File: src/rtl/rotate_iter_pkg.sv
// Shared state encoding and direction constants for the iterative rotator.
package rotate_iter_pkg;

  typedef enum logic [1:0] {
    ST_IDLE = 2'd0,
    ST_ROT  = 2'd1,
    ST_DONE = 2'd2
  } state_t;

  // Direction encoding matches the upstream single-step rotator's d input.
  localparam logic ROT_RIGHT = 1'b0;
  localparam logic ROT_LEFT  = 1'b1;

endpackage

File: src/rtl/rotate_iter_step.sv
// Combinational one-position rotate; with ROTATE_ITER_SHIFT_EN the vacated bit can be zero-filled.
module rotate_step
  import rotate_iter_pkg::*;
#(
  parameter int WIDTH = 4
) (
  input  logic [WIDTH-1:0] data,
  input  logic             dir,
`ifdef ROTATE_ITER_SHIFT_EN
  input  logic             shift,
`endif
  output logic [WIDTH-1:0] result
);

  logic w_wrap;
  logic w_fill;

  assign w_wrap = (dir == ROT_LEFT) ? data[WIDTH-1] : data[0];

`ifdef ROTATE_ITER_SHIFT_EN
  assign w_fill = shift ? 1'b0 : w_wrap;
`else
  assign w_fill = w_wrap;
`endif

  assign result = (dir == ROT_LEFT) ? {data[WIDTH-2:0], w_fill}
                                    : {w_fill, data[WIDTH-1:1]};

endmodule

File: src/rtl/rotate_iter.sv
// Iterative multi-position rotator: one single-position step per clock, valid/ready on both sides.
// Optional ROTATE_ITER_SHIFT_EN adds in_shift for logical-shift operations.
module rotate_iter
  import rotate_iter_pkg::*;
#(
  parameter int WIDTH = 4,
  parameter int CNT_W = $clog2(WIDTH)
) (
  input  logic             clk,
  input  logic             rst,
  input  logic             in_valid,
  output logic             in_ready,
  input  logic [WIDTH-1:0] in_data,
  input  logic             in_dir,
  input  logic [CNT_W-1:0] in_amt,
`ifdef ROTATE_ITER_SHIFT_EN
  input  logic             in_shift,
`endif
  output logic             out_valid,
  input  logic             out_ready,
  output logic [WIDTH-1:0] out_data,
  output logic             busy
);

  state_t           r_state;
  state_t           w_next;
  logic [WIDTH-1:0] r_data;
  logic             r_dir;
  logic [CNT_W-1:0] r_count;
  logic [WIDTH-1:0] w_step;
`ifdef ROTATE_ITER_SHIFT_EN
  logic             r_shift;
`endif

  rotate_step #(.WIDTH(WIDTH)) u_step (
    .data   (r_data),
    .dir    (r_dir),
`ifdef ROTATE_ITER_SHIFT_EN
    .shift  (r_shift),
`endif
    .result (w_step)
  );

  always_ff @(posedge clk) begin
    if (rst) begin
      r_state <= ST_IDLE;
      r_data  <= '0;
      r_dir   <= ROT_RIGHT;
      r_count <= '0;
`ifdef ROTATE_ITER_SHIFT_EN
      r_shift <= 1'b0;
`endif
    end else begin
      r_state <= w_next;
      if (r_state == ST_IDLE && in_valid) begin
        r_data  <= in_data;
        r_dir   <= in_dir;
        r_count <= in_amt;
`ifdef ROTATE_ITER_SHIFT_EN
        r_shift <= in_shift;
`endif
      end else if (r_state == ST_ROT) begin
        r_data  <= w_step;
        r_count <= r_count - 1'b1;
      end
    end
  end

  // A zero amount skips ROT entirely so the result appears right after acceptance.
  always_comb begin
    w_next    = r_state;
    in_ready  = 1'b0;
    out_valid = 1'b0;
    busy      = 1'b0;
    case (r_state)
      ST_IDLE: begin
        in_ready = 1'b1;
        if (in_valid)
          w_next = (in_amt != '0) ? ST_ROT : ST_DONE;
      end
      ST_ROT: begin
        busy = 1'b1;
        if (r_count == CNT_W'(1))
          w_next = ST_DONE;
      end
      ST_DONE: begin
        busy      = 1'b1;
        out_valid = 1'b1;
        if (out_ready)
          w_next = ST_IDLE;
      end
      default: w_next = ST_IDLE;
    endcase
  end

  assign out_data = r_data;

endmodule

File: config.mk
export PLATFORM = ihp-sg13g2
export DESIGN_NAME = rotate_iter
export DESIGN_NICKNAME = d
export VERILOG_FILES = /design/src/rtl/rotate_iter_pkg.sv /design/src/rtl/rotate_iter_step.sv /design/src/rtl/rotate_iter.sv
export SDC_FILE = /design/constraint.sdc
export NUM_CORES = 1
export LEC_CHECK = 0
export BUFFER_PORTS_ARGS = -buffer_cell sg13g2_buf_2
export CORE_AREA = 25 25 88 91
export DETAILED_ROUTE_END_ITERATION = 10
export DIE_AREA = 0 0 113 116
export PLACE_DENSITY = 0.58
export RECOVER_POWER = 50
export SLEW_MARGIN = 40
export SYNTH_ARGS = -nofsm -noshare
export SYNTH_HDL_FRONTEND = slang
export SYNTH_HIERARCHICAL = 1
export SYNTH_SLANG_ARGS = --single-unit
File: constraint.sdc
create_clock -name clk -period 1.4 [get_ports clk]
set_input_delay 0.14 -clock clk [delete_from_list [all_inputs] [get_ports clk]]
set_output_delay 0.14 -clock clk [all_outputs]
set_load 0.005 [all_outputs]
==> Word level (Yosys, flattened, before mapping) <==
Cells that the tools add are included.
Widths: inputs -> output; s select.
{ "word_totals": {"regBits": 9, "inputBits": 11, "out_inout_bits": 7} }
{ "op_classes": {"n_addsub": 1, "n_eq_ne": 6, "n_mux": 14, "n_reduce_logical": 6} }
{ "op_table": {"columns": ["op", "n"], "rows": [
  ["$mux 2", 6],
  ["$mux 4", 3],
  ["$pmux 2 s3", 1],
  ["$eq 2x1->1 const B", 2],
  ["$mux 1", 4],
  ["$ne 2x2->1 const B", 2],
  ["$reduce_bool 2->1", 2],
  ["$reduce_and 3->1", 1],
  ["$eq 2x2->1 const B", 1],
  ["$logic_not 2->1", 1],
  ["$ne 2x1->1 const B", 1],
  ["$reduce_or 2->1", 1],
  ["$sub 2x1->2 const B", 1],
  ["$logic_and 1x1->1", 1]
]} }

==> Logic depth before layout (Yosys ltp) <==
Gate-level depths: netlist (run 1).
{ "depth": {"word_depth": 4, "mapped_depth": 4} }

==> Hierarchy <==
The synthesis (run 1) kept the hierarchy.
{ "by_module_without_submodules": {"columns": ["module", "instances", "cells_each", "area_each_um2"], "rows": [
  ["rotate_iter", 1, 68, 1023.2],
  ["rotate_step", 1, 4, 72.6]
]} }

==> Least setup slack after synthesis (run 1) <==
No wires, ideal clock.
{ "synth_path": {"path_type": "register to register", "startpoint": "register r_state[0]", "endpoint": "register r_count[1]", "arrival_time_ns": 0.572, "required_time_ns": 1.262, "path_slack_ns": 0.690, "path_stages_with_launch": 5, "path_cell_list": "dfrbpq_1 > or2_2 > inv_4 > a22oi_1 > a221oi_1"} }
{ "synth_via": {"elab_chain_len": 3} }
{ "synth_lines": {"columns": ["item", "line_no", "rtl"], "rows": [
  ["from (decl)", "rotate_iter.sv:25", "state_t r_state;"],
  ["from (signal assigned)", "rotate_iter.sv:54", "r_state <= w_next;"],
  ["$logic_not 2->1", "rotate_iter.sv:55", "if (r_state == ST_IDLE && in_valid) begin"],
  ["$logic_and 1x1->1", "rotate_iter.sv:55", null],
  ["$mux 2 / $reduce_bool 2->1 (equally long branches)", null, null],
  ["to (signal assigned)", "rotate_iter.sv:58", "r_count <= in_amt;"],
  ["to (signal assigned)", "rotate_iter.sv:64", "r_count <= r_count - 1'b1;"],
  ["to (decl)", "rotate_iter.sv:29", "logic [CNT_W-1:0] r_count;"]
]} }
Several ways; a longest one is shown, not always the timed one.
A chain may end at the register's enable or synchronous reset.

==> Worst setup path after layout (run 1) <==
{ "layout_path": {"startpoint": "register r_state[1]", "endpoint": "output busy"} }
{ "layout_via": {"elab_chain_len": 3} }
{ "layout_lines": {"columns": ["item", "line_no", "rtl"], "rows": [
  ["$eq 2x1->1 / $eq 2x2->1 (equally long branches)", "rotate_iter.sv:75", "case (r_state)"],
  ["$reduce_or 2->1 (no line) (*)", null, null],
  ["$mux 1 (*)", "rotate_iter.sv:75", null],
  ["to (decl)", "rotate_iter.sv:22", "output logic busy"]
]} }
Mark *: on every way between the ends. The rest lies on a longest branch, timed or not.

==> results of run 1 <==
==> critical path, delay by kind of cell, from the launching register on <==
family / cells / cell delay, ps
AND/OR/NAND/NOR: 2 / 300
flip-flops: 1 / 220
buffers and inverters: 2 / 230
==> cell type report <==
cell class                      instances  area [µm²]  share of cell area
Clock buffer                            3        27.2              0.0209
Clock inverter                          1        5.44             0.00418
Inverter                               14        76.2              0.0586
Multi-Input combinational cell         46         517               0.397
Sequential cell                         9         441               0.339
Tie cell                                9        65.3              0.0502
Timing Repair Buffer                   20         169               0.130
==> Yosys cell counts <==
cell,n
a22oi_1,4
nor2_1,2
tiehi,1
nand3_1,1
a221oi_1,5
or4_1,1
or2_2,1
a21o_1,4
nor2b_1,3
nand2b_1,3
nor3_1,1
o21ai_1,7
dfrbpq_1,9
buf_8,2
or2_1,4
a21oi_1,3
inv_1,13
inv_4,1
mux2_1,5
and2_1,1
nor2b_2,1
==> state kept, by name, indices dropped and copies added (netlist names) <==
register	count
r_state	2
r_count	2
r_dir	1
out_data	4
==> logic make-up after synthesis <==
| logic type | count (synthesis) | synth area share |
|---|---|---|
| flops | 9 | 0.402 |
| simple gates | 18 | 0.156 |
| other cells | 1 | 0.00662 |
| mux | 5 | 0.0828 |
| compound gates | 23 | 0.235 |
| buf+inv | 16 | 0.118 |
==> per-stage QoR <==
step | utilization | cells | hold WS, ps
finish | 0.324 | 102 | 119
global route | 0.324 | 102 | 111
CTS | 0.328 | 102 | 112
detailed placement | 0.320 | 98 | 288
global placement | 0.320 | 98 | 286
floorplan | - | 80 | 193
==> metal layers <==
metal / routed length (µm) / GRT usage / vias to the layer above
Metal1: - / - / 305
Metal2: 1150 / 0.0587 / 229
Metal3: 1060 / 0.0389 / 6
Metal4: 16 / 0 / 0
Metal5: 0 / 0 / -
==> power breakdown <==
part,switching [W],internal [W]
registers,0.0000201,0.000378
logic,0.0000556,0.0000593
clock network,0.0000624,0.0000449
total,0.000138,0.000483
==> path summary, 6_finish.rpt <==
kind | startpoint | end | slack [ps] | cells after the start
min reg2reg | r_count[1] | r_count[1] | 340 | 2
max reg2reg | r_state[1] | r_count[1] | 420 | 5
min | rst | r_count[0] | 120 | 2
max | r_state[1] | busy | 350 | 4
==> results.toml, run 1 <==
[power_and_ir_drop]
power_density_nw_per_um2 = 477
power_w = 0.000621
p_leak_nw = 172
vdd_drop_max_v = 0.00195

[worst_setup_path]
critPathSlowestCell = "dfrbpq_1"
slowest_delay_ps = 220
arrival_ps = 910
critPathLaunchType = "register"
critPathMaxFanout = 7
cp_cell_sequence = "buf_1, nor2b_1, nand2b_1, buf_2"
worst_ep_required_time_ps = 1260
end_kind = "output port"
critical_path_class = "reg -> out"

[final_layout]
final_common_cell = "buf_2"
drive_above_1_share = 0.167
nFillCells = 279
n_antenna_cell = 0
area_delta_synth_final_pct = 18.7
nets = 114
final_area_um2 = 1300
layout_common_cells = "16 x buf_2, 15 x inv_1, 9 x dfrbpq_1, 9 x tiehi"

[clock_network]
cts_hold_buf = 0
htree_num_levels = 1
cts_tree = "done"
cts_num_sinks = 9
root_buffer = "buf_2"
insertion_delay_ps = 170
postCtsSetupBuffers = 0
clk_path_buf_depth = 2
clk_pin_slew_ps = 70
cts_buffers = 3
post_cts_resized = 0

[place]
dpl-instance-area_um2 = 1280
dp_slack_ps = 501
portBuffers = 17
gp_congestion = 0.488
hpwl_um = 1780

[route]
dr_total_vias = 540
totalWireLength_um = 2220
via_per_inst = 5.29
dr.pass1.iters = 4
drcViolationCount = 0
wl_per_cell_um = 21.8
ant_nets = 0
drt_iter0_markers = 28

[sta]
tightestPinTransition_ps = 161
grt_setup_unrepaired = "false"
fmax_ghz = 0.949
finalMaxSlewViolations = 0
setup_viol = 0
fin_ws_ps = 346
setup-tns-final_ps = 0
period_minus_slack_ps = 1050
finClkSkew_ps = 12.2
finalHoldViolCount = 0
slew_headroom = 0.936
drv_fanout = 0
fin_crit_sh = 0.753

[job]
maxCapViolations = 0

[floorplan]
core_area_um2 = 4010
rows = 17
die_y_um = 116
nWellTaps = 0
die_w_um = 113
io_pins = 18
die_area_um2 = 13100
start_util = 0.273

[synthesis]
yosys-top-cells-area = "dfrbpq_1 40%, mux2_1 8.3%, a221oi_1 6.6%"
synth.avg_cell_area_um2 = 15.2
yosysWarningCount = 4
synth.cell_area_um2 = 1100
yosysTopAreaCellShare = 0.402
synth_top_area_cell = "dfrbpq_1"
ys_seq_area_frac = 0.402
synth_cells = 72
ys_ff_latch = 9
synth_cell_types = 21

[global_route]
antenna_found_initial = 0
grt_overflow = 0
grt_first_pass_wirelength_um = 3390
grt.total_usage = 0.0240
grt_pass1_vias = 548
grt_max_degree = 8

[hold_path]
hold_path.class = "in -> reg"

[run_status]
status = "complete, no violations"
Note: power is estimated with default switching activity, not from simulation.
==> run 2, diff against run 1 <==
- clock period: 1.4 -> 1 ns (I/O delays scaled with it)
==> run 2 against run 1 <==
Compared with the run above:
- die area is the same
- setup slack lost 250 ps
- non-clock buffer count is the same
- sequential power grew 41%
- register-to-register slack lost 320 ps
- core utilization is essentially flat
- highest routed layer unchanged
==> results.toml, run 2 (same netlist as run 1, synthesis figures left out) <==
[power_and_ir_drop]
pwr-share-comb = 0.189
p_leak_nw = 172
p_int_w = 0.000677
swShare = 0.221
vdd_drop_max_v = 0.00292
power_w = 0.000870
clkPwrFrac = 0.166
power_density_nw_per_um2 = 668
switchingPower_w = 0.000192
power.share.sequential = 0.645

[route]
via_per_inst = 5.75
totalWireLength_um = 2450
dr_total_vias = 587
drt_iter0_markers = 34
dr.pass1.iters = 4
drcViolationCount = 0
wl_per_cell_um = 24.0
ant_nets = 0

[floorplan]
core_area_um2 = 4010
io_pins = 18
die_w_um = 113
start_util = 0.273
rows = 17
nWellTaps = 0
die_area_um2 = 13100
die_y_um = 116

[global_route]
grt.total_usage = 0.0276
antenna_found_initial = 0
grt_overflow = 0
grt_max_degree = 9
grt_pass1_vias = 578
grt_first_pass_wirelength_um = 3830

[final_layout]
multi_input_area_um2 = 519
final-seq-area_um2 = 441
largest_register_ffs = 4
nets = 114
nFillCells = 280
layout_common_cells = "16 x buf_2, 15 x inv_1, 9 x dfrbpq_1, 9 x tiehi"
area_delta_synth_final_pct = 18.9
final_common_cell = "buf_2"
n_antenna_cell = 0
drive_above_1_share = 0.176

[clock_network]
htree_num_levels = 1
cts_tree = "done"
clk_pin_slew_ps = 60
post_cts_resized = 0
root_buffer = "buf_2"
cts_hold_buf = 0
cts_buffers = 3
postCtsSetupBuffers = 0
clk_path_buf_depth = 2
cts_num_sinks = 9
insertion_delay_ps = 160

[worst_setup_path]
critPathMaxFanout = 8
worst-path-buf-inv = 1
cp_top_family = "simple AND/OR/NAND/NOR gates"
critPathSlowestCell = "dfrbpq_1"
critPathLaunchType = "register"
end_kind = "output port"
slowest_delay_ps = 270
critical_path_class = "reg -> out"
worst_ep_required_time_ps = 900
arrival_ps = 800
cp_cell_sequence = "nor2b_1, nand2b_1, buf_2"

[place]
portBuffers = 17
hpwl_um = 1960
gp_congestion = 0.499

[sta]
fmax_ghz = 1.11
grt_setup_unrepaired = "false"
drv_fanout = 0
slew_headroom = 0.932
finalHoldViolCount = 0
finClkSkew_ps = 2.72
setup-tns-final_ps = 0
setup_viol = 0
fin_crit_sh = 0.901
period_minus_slack_ps = 901
tightestPinTransition_ps = 171
holdWs_ps = 90.6
finalMaxSlewViolations = 0

[hold_path]
hold_path.class = "in -> reg"

[job]
maxCapViolations = 0

[run_status]
status = "complete, no violations"
run 2: cell count changes in the layout (fill, tap and decap cells not counted):
cell   before  now
or2_1       5    4
or2_2       0    1
run 2: power groups by stage:
stage / Sequential (W) / Combinational (W) / Clock (W)
6_report: 0.000561 / 0.000165 / 0.000144
5_1_grt: 0.000566 / 0.000185 / 0.000164
4_1_cts: 0.000561 / 0.000172 / 0.000155
3_5_place_dp: 0.000569 / 0.000171 / 0
3_3_place_gp: 0.000566 / 0.000170 / 0
2_1_floorplan: 0.000559 / 0.000116 / 0
run 2: layer usage:
layer,part of all wire,track usage,wire (µm),up-vias
Metal1,-,-,-,307
Metal4,0.016,0,40,0
Metal2,0.53,0.0696,1300,265
Metal3,0.45,0.0431,1100,15
Metal5,0,0,0,-
run 2: worst paths after layout:
path | slack (ps) | startpoint | cells past startpoint | to
setup / recovery | 100 | r_state[1] | 3 | busy
hold / removal | 90 | rst | 2 | r_dir
hold reg to reg | 330 | r_count[1] | 2 | r_count[1]
setup reg to reg | 100 | r_state[1] | 4 | r_count[1]
run 2: layout make-up:
class	instances	share of cell area
inverter	14	0.0585
clock inverter	1	0.00418
sequential	9	0.338
timing repair buffer	20	0.130
clock buffer	3	0.0209
multi-input combinational	46	0.398
tie	9	0.0501
run 2: metrics by stage:
stage          setup slack (ps)  std cells   util  area, µm²
6_report                   99.0        102  0.325       1300
5_1_grt                    15.8        102  0.325       1300
4_1_cts                    82.7        102  0.328       1320
3_5_place_dp                185         98  0.320       1280
3_3_place_gp                216         98  0.320       1280
2_1_floorplan               290         80      -       1150
==> run 3, diff against run 2 <==
- REMOVE_ABC_BUFFERS: default -> 1
==> run 3 against run 2 <==
Compared with the run above:
- sequential cell count did not move
- clock-buffer cell count did not move
- clock power barely moved
- worst hold slack improved by 27 ps
- combinational power barely moved
- sequential power barely moved
- critical path type unchanged
- largest power group unchanged
- highest routed layer unchanged
==> results.toml, run 3 (same netlist as run 1, synthesis figures left out) <==
[worst_setup_path]
arrival_ps = 790
critPathLaunchType = "register"
crit_path_start = "r_state[1]"
critPathSlowestCell = "dfrbpq_1"
r2r_start = "r_state[1]"
cp_top_family = "simple AND/OR/NAND/NOR gates"
worst-path-buf-inv = 1
slowest_delay_ps = 270
worst_ep_required_time_ps = 900
critPathMaxFanout = 8
end_kind = "output port"
cp_cell_sequence = "nor2b_1, nand2b_1, buf_2"
critical_path_class = "reg -> out"

[sta]
fin_crit_sh = 0.893
grt_setup_unrepaired = "false"
drv_fanout = 0
slew_headroom = 0.933
period_minus_slack_ps = 893
tightestPinTransition_ps = 168
finalMaxSlewViolations = 0
finalHoldViolCount = 0
setup-tns-final_ps = 0
fin_ws_ps = 107
fmax_ghz = 1.12
setup_viol = 0
finClkSkew_ps = 4.80

[place]
gp_congestion = 0.530
dp_slack_ps = 193
dpl-instance-area_um2 = 1280
hpwl_um = 1960
portBuffers = 17

[floorplan]
io_pins = 18
die_y_um = 116
rows = 17
nWellTaps = 0
die_area_um2 = 13100
start_util = 0.273
core_area_um2 = 4010
die_w_um = 113

[global_route]
antenna_found_initial = 0
grt_overflow = 0
grt_max_degree = 9
grt_first_pass_wirelength_um = 3630
grt.total_usage = 0.0254
grt_pass1_vias = 571

[final_layout]
final_common_cell = "buf_2"
nFillCells = 279
area_delta_synth_final_pct = 18.7
drive_above_1_share = 0.167
largest_register_ffs = 4
utilization = 0.324
layout_common_cells = "16 x buf_2, 15 x inv_1, 9 x dfrbpq_1, 9 x tiehi"
n_antenna_cell = 0
final_area_um2 = 1300
nets = 114

[route]
wl_metal4_um = 8
wl_metal3_um = 1200
drt_iter0_markers = 40
wl_per_cell_um = 22.6
dr.pass1.iters = 4
wl_metal2_um = 1100
via_per_inst = 5.40
dr_total_vias = 551
ant_nets = 0
totalWireLength_um = 2300
drcViolationCount = 0

[clock_network]
htree_num_levels = 1
root_buffer = "buf_2"
cts_hold_buf = 0
clk_path_buf_depth = 2
clk_pin_slew_ps = 60
postCtsSetupBuffers = 0
post_cts_resized = 0
cts_tree = "done"
cts_buffers = 3
insertion_delay_ps = 160
cts_num_sinks = 9

[run_status]
status = "complete, no violations"

[power_and_ir_drop]
power_density_nw_per_um2 = 664
vdd_drop_max_v = 0.00368
p_leak_nw = 173

[hold_path]
min_from = "in_dir"
hold_path.class = "in -> reg"

[job]
maxCapViolations = 0
run 3: changes by cell type in the layout (fill, tap and decap cells not counted):
cell   before  now
or2_1       4    5
or2_2       1    0
run 3: final timing paths:
check	to	slack, ps	cells past startpoint
worst max register to register	r_count[1]	140	4
worst min-delay path	r_dir	120	3
worst min register to register	r_count[1]	340	2
worst max-delay path	busy	110	3
run 3: per-layer routing:
layer   share of wire  global-route usage
Metal5              0                   0
Metal3           0.52              0.0482
Metal2           0.48              0.0538
Metal4         0.0035                   0
run 3: worst min-delay path: stages:
cell,delay (ps)
buf_2,60
nand3_1,40
a21oi_1,50
run 3: layout make-up:
cell class | instances | area [µm²] | area share
clock buffers | 3 | 27.2 | 0.0209
clock inverters | 1 | 5.44 | 0.00418
inverters | 14 | 76.2 | 0.0586
multi-input cells | 46 | 517 | 0.397
flip-flops and latches | 9 | 441 | 0.339
tie cells | 9 | 65.3 | 0.0502
repair buffers | 20 | 169 | 0.130
run 3: power by group:
group | switching, W | internal [W] | total [W]
registers | 0.0000284 | 0.000531 | 0.000559
clock network | 0.0000787 | 0.0000626 | 0.000141
logic | 0.0000795 | 0.0000831 | 0.000163
run 3: per-stage QoR:
| step | hold WS [ps] | total power (W) | instances |
|---|---|---|---|
| final | 118 | 0.000863 | 102 |
| after global routing | 118 | 0.000910 | 102 |
| after detailed placement | 289 | 0.000739 | 98 |
| after global placement | 293 | 0.000736 | 98 |
| after CTS | 113 | 0.000878 | 102 |
| after floorplan | 153 | 0.000665 | 78 |
